<file path="src/rtl/weight_loader_if.sv">
// weight_loader_if: upstream word stream, column-buffer write bus and load status
interface weight_loader_if #(
  parameter int SYS_COLS   = 4,
  parameter int W_BITWIDTH = 8
);
  logic                  start;
  logic                  i_valid;
  logic [W_BITWIDTH-1:0] i_data;
  logic                  i_ready;
  logic [SYS_COLS-1:0]   full;
  logic [SYS_COLS-1:0]   o_wr_en;
  logic [W_BITWIDTH-1:0] o_wr_data;
  logic                  busy;
  logic                  done;
  modport master (
    output start, i_valid, i_data, full,
    input  i_ready, o_wr_en, o_wr_data, busy, done
  );
  modport slave (
    input  start, i_valid, i_data, full,
    output i_ready, o_wr_en, o_wr_data, busy, done
  );
endinterface

</file>
<file path="src/rtl/weight_loader.sv">
// weight_loader: streams SYS_COLS*W_ROWS weight words column-major into per-column buffers
module weight_loader #(
  parameter int SYS_COLS   = 4,
  parameter int W_BITWIDTH = 8,
  parameter int W_ROWS     = 3
) (
  input logic           clk,
  input logic           rst,
  weight_loader_if.slave bus
);
  localparam int CW = SYS_COLS > 1 ? $clog2(SYS_COLS) : 1;
  localparam int RW = W_ROWS > 1 ? $clog2(W_ROWS) : 1;
  typedef enum logic [1:0] {IDLE, LOAD, DONE} state_t;
  state_t        state;
  logic [RW-1:0] row_cnt;
  logic [CW-1:0] col_cnt;
  logic          acc;
  logic          last_row;
  logic          last_col;
  assign bus.i_ready   = (state == LOAD) && !bus.full[col_cnt];
  assign acc           = bus.i_valid && bus.i_ready;
  assign bus.o_wr_en   = acc ? SYS_COLS'(1) << col_cnt : '0;
  assign bus.o_wr_data = acc ? bus.i_data : '0;
  assign bus.busy      = state == LOAD;
  assign bus.done      = state == DONE;
  assign last_row      = row_cnt == RW'(W_ROWS - 1);
  assign last_col      = col_cnt == CW'(SYS_COLS - 1);
  always_ff @(posedge clk or posedge rst) begin
    if (rst) begin
      state   <= IDLE;
      row_cnt <= '0;
      col_cnt <= '0;
    end else begin
      case (state)
        IDLE: if (bus.start) begin
          state   <= LOAD;
          row_cnt <= '0;
          col_cnt <= '0;
        end
        LOAD: if (acc) begin
          row_cnt <= last_row ? '0 : row_cnt + 1'b1;
          if (last_row) begin
            col_cnt <= last_col ? '0 : col_cnt + 1'b1;
            state   <= last_col ? DONE : LOAD;
          end
        end
        default: state <= IDLE;
      endcase
    end
  end
endmodule

</file>
<file path="src/flat_wrapper.sv">
// flat-port wrapper written by rule: the top's interface ports become plain ports
module weight_loader_flat 
#(
  parameter int SYS_COLS   = 4,
  parameter int W_BITWIDTH = 8,
  parameter int W_ROWS     = 3
)
  (clk, rst, bus_start, bus_i_valid, bus_i_data, bus_full, bus_i_ready, bus_o_wr_en, bus_o_wr_data, bus_busy, bus_done);
  weight_loader_if #(.SYS_COLS(SYS_COLS), .W_BITWIDTH(W_BITWIDTH)) bus_i ();
  input logic clk;
  input logic rst;
  input wire logic [$bits(bus_i.start)-1:0] bus_start;
  input wire logic [$bits(bus_i.i_valid)-1:0] bus_i_valid;
  input wire logic [$bits(bus_i.i_data)-1:0] bus_i_data;
  input wire logic [$bits(bus_i.full)-1:0] bus_full;
  output wire logic [$bits(bus_i.i_ready)-1:0] bus_i_ready;
  output wire logic [$bits(bus_i.o_wr_en)-1:0] bus_o_wr_en;
  output wire logic [$bits(bus_i.o_wr_data)-1:0] bus_o_wr_data;
  output wire logic [$bits(bus_i.busy)-1:0] bus_busy;
  output wire logic [$bits(bus_i.done)-1:0] bus_done;
  assign bus_i.start = bus_start;
  assign bus_i.i_valid = bus_i_valid;
  assign bus_i.i_data = bus_i_data;
  assign bus_i.full = bus_full;
  assign bus_i_ready = bus_i.i_ready;
  assign bus_o_wr_en = bus_i.o_wr_en;
  assign bus_o_wr_data = bus_i.o_wr_data;
  assign bus_busy = bus_i.busy;
  assign bus_done = bus_i.done;
  weight_loader #(.SYS_COLS(SYS_COLS), .W_BITWIDTH(W_BITWIDTH), .W_ROWS(W_ROWS)) u_core (.clk(clk), .rst(rst), .bus(bus_i));
endmodule
</file>
<file path="config.mk">
export PLATFORM = asap7
export DESIGN_NAME = weight_loader_flat
export DESIGN_NICKNAME = d
export VERILOG_FILES = /design/src/rtl/weight_loader_if.sv /design/src/rtl/weight_loader.sv /design/src/flat_wrapper.sv
export SDC_FILE = /design/constraint.sdc
export NUM_CORES = 1
export LEC_CHECK = 0
export BUFFER_PORTS_ARGS = -buffer_cell BUFx4_ASAP7_75t_R
export CAP_MARGIN = 20
export CORE_MARGIN = 2.5
export CORE_UTILIZATION = 45
export CORNER = TC
export DETAILED_ROUTE_END_ITERATION = 8
export GPL_TIMING_DRIVEN = 1
export PLACE_DENSITY_LB_ADDON = 0.3
export SLEW_MARGIN = 10
export SYNTH_ARGS = -nofsm -noshare
export SYNTH_HDL_FRONTEND = slang
export SYNTH_SLANG_ARGS = --single-unit
</file>
<file path="constraint.sdc">
# times in ps, capacitances in fF
create_clock -name clk -period 350 [get_ports clk]
set_input_delay 35 -clock clk [delete_from_list [all_inputs] [get_ports clk]]
set_output_delay 35 -clock clk [all_outputs]
set_load 1 [all_outputs]
</file>
Yosys cells after proc, flatten, opt, wreduce, memory -nomap -nowiden
Cells that the tools add are included.
{"block": "totals", "ramBits": 0, "ff_bits": 6, "elab_cells": 39, "rom_bits": 0, "mem_count": 0, "latch_bits": 0}
{"block": "classes", "muxes": 17, "n_eq_ne": 7, "n_mul": 0, "div": 0, "magnitude_cmp": 1, "n_reduce_logical": 8, "n_shift": 1, "n_bitwise": 0, "addsub": 2}
{"cell": "$mux W2", "n": 10}
{"cell": "$pmux W2 S2", "n": 3}
{"cell": "$mux W8", "n": 1}
{"cell": "$eq A2 B2 Y1 const B", "n": 3}
{"cell": "$reduce_and A3 Y1", "n": 2}
{"cell": "$add A2 B1 Y2 const B", "n": 2}
{"cell": "$mux W4", "n": 1}
{"cell": "$ne A2 B1 Y1 const B", "n": 2}
{"cell": "$reduce_and A4 Y1", "n": 1}
{"cell": "$shl A1 B2 Y4 const A", "n": 1}
{"cell": "$lt A2 B3 Y1 const B", "n": 1}
{"cell": "$bmux W1 S2", "n": 1}
{"cell": "$eq A2 B1 Y1 const B", "n": 1}
{"cell": "$logic_and A1 B1 Y1", "n": 2}
{"cell": "$logic_not A2 Y1", "n": 1}
{"cell": "$ne A2 B2 Y1 const B", "n": 1}
{"cell": "$reduce_bool A2 Y1", "n": 1}
{"cell": "$logic_not A1 Y1", "n": 1}
{"cell": "$mux W1", "n": 1}

Longest topological paths before layout
Gate-level depths: netlist (run 1).
{"block": "depth", "depth_word": 7, "depth_mapped": 5, "depth_no_buf": 5}

Worst setup path after synthesis (run 1)
OpenSTA, ideal clock, no wires.
{"block": "synth_path", "path_kind": "register -> output", "start": "register u_core.col_cnt[1]", "end": "output bus_o_wr_en[1]", "t_arrival_ps": 225.9, "n_path_buf": 1, "stages_incl_launch_ff": 6, "path_slack_ps": 89.1, "cell_sequence": "DFFASRHQNx1 > INVx3 > AND4x1 > AO22x2 > BUFx4f > AND3x1"}
{"block": "synth_between", "elab_chain_len": 6}
{"element": "from (decl)", "line_no": "weight_loader.sv:16", "source": "logic [CW-1:0] col_cnt;"}
{"element": "from (signal assigned)", "line_no": "weight_loader.sv:43", "source": "col_cnt <= last_col ? '0 : col_cnt + 1'b1;"}
{"element": "$bmux W1 S2", "line_no": "weight_loader.sv:20", "source": "assign bus.i_ready = (state == LOAD) && !bus.full[col_cnt];"}
{"element": "$mux W1 (implied by the code)", "line_no": "weight_loader.sv:20"}
{"element": "$logic_not A1 Y1", "line_no": "weight_loader.sv:20"}
{"element": "$logic_and A1 B1 Y1", "line_no": "weight_loader.sv:20"}
{"element": "$logic_and A1 B1 Y1", "line_no": "weight_loader.sv:21", "source": "assign acc = bus.i_valid && bus.i_ready;"}
{"element": "$mux W4 *", "line_no": "weight_loader.sv:22", "source": "assign bus.o_wr_en = acc ? SYS_COLS'(1) << col_cnt : '0;"}
{"element": "to (decl)", "line_no": "flat_wrapper.sv:17", "source": "output wire logic [$bits(bus_i.o_wr_en)-1:0] bus_o_wr_en;"}
Mark *: on every way between the ends. The rest lies on a longest branch, timed or not. The select of a mux whose other input is x is not followed.

Worst setup path after layout (run 1)
{"block": "layout_path", "start": "register u_core.col_cnt[1]", "end": "output bus_o_wr_en[3]"}
The elaborated chain is that of the path after synthesis.

==> results.cfg, run 1 <==
[detailed_routing]
routedWlPerCell_um = 1.91
remaining_drc_errors = 0
ant_nets = 0
drtPass1Iterations = 2
wl_m4_um = 36
wl_m2_um = 86
m3WireLength_um = 104
viasPerCell = 6.00
drtIter0Drc = 70
totalWireLength_um = 241
vias = 756

[floorplan]
core-area_um2 = 15.1
io_pins = 31
die-area_um2 = 82.4
start_util_pct = 49.5
dieHeight_um = 9.08
die_x_um = 9.08
fp-row-count = 14

[critical_path]
end_kind = output pin
worstSetupEndpoint = bus_o_wr_en[3]
critPathLaunchType = flop
path_class = flop to output pin
crit_path_start = u_core.col_cnt[1]
rr_worst_depth = 5
r2r_slack_ps = 69
path_max_fanout = 17
cp_data_arrival_time_ps = 291
rr_endpoint = u_core.col_cnt[1]
critPathRequiredTime_ps = 315
r2r-start = u_core.col_cnt[1]

[global_route]
grt_pass1_vias = 650
grt_start_max_net_pins = 18
m2_usage_pct = 7.27
grt_usage_pct = 3.58
grt_overflow_total = 0
top_usage_layer = M2
grt_pass1_wl_um = 359
use_m3_pct = 6.43
use_m4_pct = 2.60

[placement]
numPortBuffers = 30
place_inst = 123
gp_congestion = 0.501
dp_hpwl_um = 210

[timing]
holdWs_ps = 15.7
drv_slew = 0
final_hold_viol_count = 0
setup_tns_ps = 0
fmax_ghz = 3.07
rsz0062_at_grt = false
period_share_pct = 93.0
tightest_slew_ps = 72.0
finalSetupViolCount = 0
layout_min_cycle_time_ps = 326
slew-limit-headroom_pct = 77.5
skew_ps = 2.34

[synthesis]
ys_types = 23
yosysTopAreaCellShare_pct = 30.4
ys_seq_area_share_pct = 30.4
ys_seq_elements = 6
yosys.area.top_type = DFFASRHQNx1
syn_area_um2 = 7.48
synth-warning-count = 1
syn_inst = 62
synth_area_leaders = DFFASRHQNx1 30%, AND2x2 14%, AND3x1 11%
synth.avg_cell_area_um2 = 0.121

[pwr]
vdd_ir_drop_max_mv = 4.51
p_switching_w = 0.0000690
comb_power_share_pct = 65.7
powerDensity_nw_per_um2 = 14500
power_w = 0.000168
p_leak_nw = 10.4
p_seq_share_pct = 25.0
power_frac_clock_pct = 9.3
intPower_w = 0.0000991
swShare_pct = 41.0

[layout]
drive_gt1_share_pct = 55.1
final_common_cell = BUFx4
final_cell_count_no_fill = 126
syn_to_final_growth_pct = 55.0
nets = 116
finish.utilization_pct = 76.7
layout_common_cells = 30 x BUFx4, 12 x AND2x2, 9 x AND3x1
n_antenna_cell = 0

[clocking]
cts_tree = built
cts.htree.levels = 1
cts_resized = 0
holdBufCountCts = 0
clockBufferDepth = 2
cts_setup_buffers = 0
clkSinkCount = 6
cts_buffers = 3
clk_pin_slew_worst_paths_ps = 13
clock_latency_ps = 36
cts_root_buf = BUFx2

[min_path]
hold_class = input pin to asynchronous set/reset pin

[run]
drv_cap = 0

[run_status]
status = complete, no violations
-- layer usage --
layer | vias up | share of wire [%]
M7 | - | 0
M6 | 0 | 0
M5 | 0 | 5.4
M4 | 16 | 15
M3 | 70 | 43
M2 | 381 | 36
M1 | 289 | -
-- per-stage QoR --
| step | setup slack, ps | cell area, µm² |
|---|---|---|
| 2_1_floorplan | 89.1 | 7.70 |
| 3_3_place_gp | 70.9 | 11.4 |
| 3_5_place_dp | 68.1 | 11.4 |
| 4_1_cts | 27.5 | 11.6 |
| 5_1_grt | 18.3 | 11.6 |
| 6_report | 24.4 | 11.6 |
-- state kept, by name (all words and copies together), names as in the netlist --
| name | cells |
|---|---|
| u_core.col_cnt | 2 |
| u_core.row_cnt | 2 |
| u_core.state | 2 |
-- power by group through the flow --
stage	registers (W)	clock network (W)	logic [W]
3_5_place_dp	0.0000422	0	0.000111
5_1_grt	0.0000427	0.0000166	0.000116
6_report	0.0000421	0.0000156	0.000111
3_3_place_gp	0.0000421	0	0.000109
2_1_floorplan	0.0000396	0	0.0000802
4_1_cts	0.0000419	0.0000156	0.000111
-- synth_stat cells --
master and count:
AO21x2 1, OA211x2 2, INVx1 6, OR2x2 2
OA21x2 1, OR4x1 2, AOI22x1 1, AND5x1 1
BUFx3 1, TIEHIx1 1, INVx3 1, OAI21x1 3
AND4x1 3, AOI21x1 3, AO221x1 2, AO32x1 1
AO22x2 1, DFFASRHQNx1 6, AND3x1 9, AND2x2 12
OR3x1 1, INVx2 1, BUFx4f 1
-- worst min path at each step --
| stage | endpoint | cells after the start |
|---|---|---|
| after floorplan | u_core.col_cnt[0] | 1 |
| after global placement | u_core.row_cnt[0] | 2 |
| after detailed placement | u_core.row_cnt[1] | 2 |
| after CTS | u_core.state[0] | 2 |
| after global routing | u_core.state[0] | 2 |
| final | u_core.state[0] | 2 |
-- kinds of logic (layout without fill, tap and decap cells) --
logic type	Yosys count	after routing	share of synthesized area [%]
compound gates	15	15	24.6
buf+inv	10	41	7.99
simple gates	30	30	36.5
other cells	1	6	0.585
flops	6	6	30.4
-- worst max-delay path, stage by stage (launching register included) --
cell,delay [ps]
DFFASRHQNx1,86
INVx3,23
AND4x1,40
AO22x2,48
AND3x1,30
BUFx4,24
-- final cells by class --
class                      count  area (µm²)
inverter                       8       0.394
clock buffer                   3       0.219
tie                            6       0.262
tap                           28       0.816
multi-input combinational     45        4.56
timing repair buffer          30        3.06
sequential                     6        2.27
fill                          89        3.51
Note: power is estimated with default switching activity, not from simulation.
==> run 2: changes to the inputs <==
Settings changed: ABC_AREA set to 1, BUFFER_PORTS_ARGS -buffer_cell BUFx4_ASAP7_75t_R to not set, CORE_UTILIZATION 45 to 60, DONT_BUFFER_PORTS set to 1.
==> run 2 against run 1 <==
Net effect:
- setup slack gained 6.4 ps
- sequential share of layout area rose by 1.1 points
- non-clock buffer count decreased by 26
- register-to-register slack gained 18 ps
- die area unchanged
- wire length shrank 7.1%
==> results.cfg, run 2 <==
[run_status]
status = complete, no violations

[timing]
rsz0062_at_grt = false
finalSetupViolCount = 0
drv_slew = 0
layout_min_cycle_time_ps = 319
fmax_ghz = 3.13
setup_tns_ps = 0
final_hold_viol_count = 0
slew-limit-headroom_pct = 77.7
skew_ps = 1.79
tightest_slew_ps = 71.3
period_share_pct = 91.2

[clocking]
cts_root_buf = BUFx2
clkSinkCount = 6
clock_latency_ps = 36
clk_pin_slew_worst_paths_ps = 13
cts.htree.levels = 1
cts_buffers = 3
cts_resized = 0
clockBufferDepth = 2
cts_tree = built

[synthesis]
synth_top_flop_cell = DFFASRHQNx1
syn_area_um2 = 9.97
synthTopCellsByCount = 15 x AND3x1, 12 x INVx1, 8 x NAND2x1, 8 x OAI21x1
synthArstFlopShare_pct = 100
synth_area_leaders = DFFASRHQNx1 23%, AND3x1 13%, OAI21x1 9.4%
ys_seq_elements = 6
yosysTopAreaCellShare_pct = 22.8
ys_types = 21
ys_seq_area_share_pct = 22.8
synth.avg_cell_area_um2 = 0.120
yosysMostFrequentCell = AND3x1
synth-warning-count = 1
yosys.area.top_type = DFFASRHQNx1
syn_inst = 83

[floorplan]
start_util_pct = 66.0
core-area_um2 = 15.1
dieHeight_um = 9.08
io_pins = 31
die-area_um2 = 82.4
die_x_um = 9.08
fp-row-count = 14

[global_route]
grt_usage_pct = 3.40
grt_start_max_net_pins = 12
grt_pass1_vias = 630
grt_overflow_total = 0
grt_pass1_wl_um = 332

[run]
drv_cap = 0

[detailed_routing]
vias = 690
remaining_drc_errors = 0
drtIter0Drc = 14
viasPerCell = 5.80
wl_m2_um = 64
wl_m4_um = 40
drtPass1Iterations = 2
routedWlPerCell_um = 1.88
ant_nets = 0
totalWireLength_um = 224
m3WireLength_um = 101

[pwr]
swShare_pct = 53.6
p_leak_nw = 7.47
p_seq_share_pct = 19.4
vdd_ir_drop_max_mv = 4.44
powerDensity_nw_per_um2 = 17400
intPower_w = 0.0000888
p_switching_w = 0.000103
comb_power_share_pct = 72.4
power_frac_clock_pct = 8.2

[placement]
numPortBuffers = 0
dpl_cell_area_um2 = 10.5
gp_congestion = 0.502
dp_hpwl_um = 200

[layout]
n_antenna_cell = 0
drive_gt1_share_pct = 20.9
nets = 109
finish.utilization_pct = 72.8
top_regs = u_core.col_cnt x2, u_core.row_cnt x2, u_core.state x2
syn_to_final_growth_pct = 10.2
final_common_cell = AND3x1
layout_common_cells = 15 x AND3x1, 12 x INVx1, 8 x NAND2x1, 8 x OAI21x1
design_area_um2 = 11.0

[critical_path]
path_class = flop to output pin
critPathRequiredTime_ps = 315
critPathLaunchType = flop
end_kind = output pin
path_max_fanout = 11
cp_data_arrival_time_ps = 284

[min_path]
hold_class = input pin to asynchronous set/reset pin
==> run 2: cell families (layout without fill, tap and decap cells) <==
family                 Yosys count  after routing  synth area share (%)
AO/OA/AOI/OAI                   14             14                  15.8
flip-flops                       6              6                  22.8
buffers and inverters           20             23                  14.9
other                            1              6                 0.439
AND/OR/NAND/NOR                 42             42                  46.1
==> run 2: through the flow <==
step / power, W / instances / setup WS (ps) / hold WS, ps
after floorplan: 0.000177 / 88 / 101 / 26.5
after global placement: 0.000169 / 113 / 50.2 / 29.5
after detailed placement: 0.000170 / 113 / 47.6 / 30.0
after CTS: 0.000187 / 117 / 6.49 / 7.67
after global routing: 0.000201 / 119 / 12.7 / 9.83
final: 0.000191 / 119 / 30.8 / 9.14
==> run 2: final cells by class <==
| type | count | area [µm²] |
|---|---|---|
| Sequential cell | 6 | 2.27 |
| Inverter | 16 | 0.860 |
| Multi-Input combinational cell | 56 | 6.17 |
| Timing Repair Buffer | 4 | 0.394 |
| Fill cell | 88 | 4.11 |
| Tie cell | 6 | 0.262 |
| Clock buffer | 3 | 0.219 |
| Tap cell | 28 | 0.816 |
==> run 2: timing repair <==
item	CTS	global route
endpoints found under the hold margin	6	0
setup endpoints to repair	0	2
setup buffers	0	2
hold buffers	1	0
==> run 2: critical path: stages (launching register included) <==
cell         delay, ps
DFFASRHQNx1         83
INVx2               33
AOI21x1             22
NOR3x2              32
NAND2x1             29
INVx1               19
AND3x1              29
==> run 2: worst paths after layout <==
check                                  startpoint                end  slack [ps]  depth (start not counted)
worst max-delay path            u_core.col_cnt[1]     bus_o_wr_en[1]          31                          6
worst min-delay path                          rst  u_core.col_cnt[0]           9                          2
worst max register to register  u_core.col_cnt[1]  u_core.row_cnt[0]          88                          6
worst min register to register  u_core.row_cnt[0]  u_core.row_cnt[0]          79                          3
max in group asynchronous                     rst    u_core.state[0]         326                          2
min in group clk                      bus_i_valid    u_core.state[0]          23                          3
==> run 2: routing by layer <==
metal | global-route usage, % | share of wire (%) | vias to the layer above
M2 | 5.51 | 29 | 359
M4 | 3.52 | 18 | 17
M6 | 0 | 0 | 0
M7 | 0 | 0 | -
M3 | 6.12 | 45 | 42
M5 | 1.75 | 8.0 | 0
M1 | - | - | 272
==> run 2: power by group through the flow <==
stage          Combinational, W  Sequential [W]  Clock (W)
5_1_grt                0.000147       0.0000376  0.0000171
2_1_floorplan          0.000140       0.0000363          0
3_5_place_dp           0.000128       0.0000426          0
6_report               0.000139       0.0000372  0.0000157
3_3_place_gp           0.000127       0.0000424          0
4_1_cts                0.000128       0.0000421  0.0000161
==> run 3: changes to the inputs <==
Settings changed: CORE_UTILIZATION 60 to 50.
==> run 3 against run 2 <==
Net effect:
- design area grew 0.53%
- wire length grew 4.9%
- via count increased by 1.9%
==> results.cfg, run 3 (same netlist as run 2, synthesis figures left out) <==
[detailed_routing]
drtIter0Drc = 41
ant_nets = 0
viasPerCell = 5.81
vias = 703
routedWlPerCell_um = 1.94
remaining_drc_errors = 0
totalWireLength_um = 235
drtPass1Iterations = 2

[floorplan]
start_util_pct = 55.6
fp-row-count = 15
die_x_um = 9.47
io_pins = 31
dieHeight_um = 9.47
core-area_um2 = 17.9
die-area_um2 = 89.6

[critical_path]
worst-path-buf-inv = 2
path_class = flop to output pin
critPathRequiredTime_ps = 315
r2r-start = u_core.col_cnt[1]
max_stage_delay_ps = 83
crit_chain = INVx2 -> AOI21x1 -> NOR3x2 -> NAND2x1 -> INVx1 -> AND3x1
end_kind = output pin
r2r_slack_ps = 88
path_delay_family = simple AND/OR/NAND/NOR gates
critPathLaunchType = flop
cp_data_arrival_time_ps = 285
rr_worst_depth = 6
path_max_fanout = 11
cp_slowest_cell = DFFASRHQNx1
rr_endpoint = u_core.row_cnt[0]

[pwr]
power_w = 0.000192
powerDensity_nw_per_um2 = 17400
p_leak_nw = 7.47
vdd_ir_drop_max_mv = 4.45

[timing]
layout_min_cycle_time_ps = 320
skew_ps = 2.04
finalSetupViolCount = 0
final_hold_viol_count = 0
holdWs_ps = 6.44
drv_slew = 0
fmax_ghz = 3.12
rsz0062_at_grt = false
setup_tns_ps = 0
setup_ws_ps = 29.9
slew-limit-headroom_pct = 76.9
period_share_pct = 91.5
tightest_slew_ps = 73.8

[min_path]
hold_class = input pin to asynchronous set/reset pin

[global_route]
grt_usage_pct = 3.23
grt_pass1_wl_um = 348
grt_overflow_total = 0
grt_pass1_vias = 683
grt_start_max_net_pins = 12

[layout]
final_common_cell = AND3x1
n_antenna_cell = 0
syn_to_final_growth_pct = 10.8
layout_common_cells = 15 x AND3x1, 12 x INVx1, 8 x NAND2x1, 8 x OAI21x1
nets = 109
top_regs = u_core.col_cnt x2, u_core.row_cnt x2, u_core.state x2
drive_gt1_share_pct = 20.9

[clocking]
cts_tree = built
clkSinkCount = 6
clockBufferDepth = 2
cts_buffers = 3
clk_pin_slew_worst_paths_ps = 14
cts_root_buf = BUFx2
clock_latency_ps = 37
cts.htree.levels = 1

[run_status]
status = complete, no violations

[placement]
dp_hpwl_um = 203
gp_congestion = 0.460
numPortBuffers = 0
place_ws_ps = 47.8

[run]
drv_cap = 0
## run 3: cell counts in the layout (fill, tap and decap cells not counted)
No cell type changed its count.
## run 3: power breakdown
part           internal (W)  switching (W)  total [W]
logic             0.0000515      0.0000870   0.000138
clock network    0.00000871     0.00000784  0.0000166
registers         0.0000286     0.00000845  0.0000370
total             0.0000888       0.000103   0.000192
## run 3: metrics by stage
step                utilization [%]  std cells  area (µm²)
floorplan                         -         88        10.2
global placement               58.7        115        10.5
detailed placement             58.7        115        10.5
CTS                            60.3        119        10.8
global route                   61.6        121        11.1
finish                         61.6        121        11.1
## run 3: what timing repair did
item	in CTS	in global routing
endpoints found under the setup margin	0	2
hold endpoints to repair	6	0
resized for setup	0	0
setup buffers	0	2
hold buffers	1	0
## run 3: how the worst max path moves through the flow
stage,to,cells after the start,from
floorplan,u_core.col_cnt[1],7,u_core.col_cnt[1]
global placement,bus_o_wr_en[1],7,u_core.col_cnt[0]
detailed placement,bus_o_wr_en[1],7,u_core.col_cnt[0]
CTS,bus_o_wr_en[1],7,u_core.col_cnt[0]
global route,bus_o_wr_en[2],6,u_core.col_cnt[1]
finish,bus_o_wr_en[1],6,u_core.col_cnt[1]
## run 3: final cells by class
class / count / area (µm²)
clock buffer: 3 / 0.219
fill: 124 / 6.88
inverter: 16 / 0.860
multi-input combinational: 56 / 6.17
sequential: 6 / 2.27
tap: 30 / 0.875
tie: 6 / 0.262
timing repair buffer: 4 / 0.394
## run 3: worst reg2reg max path, stage delays in order, from the launching register on
cell and delay [ps]:
DFFASRHQNx1 82, INVx2 30, AOI21x1 28, NOR3x2 33
AOI21x1 35, OAI21x1 21, NAND2x2 15
## run 3: metal layers
layer / share of wire, % / vias to the layer above / global-route usage, % / routed length [µm]
M6: 0 / 0 / 0 / 0
M4: 19 / 20 / 3.93 / 45
M5: 8.5 / 0 / 1.80 / 20
M2: 31 / 366 / 5.18 / 72
M1: - / 272 / - / -
M3: 41 / 45 / 5.34 / 97
M7: 0 / - / 0 / 0
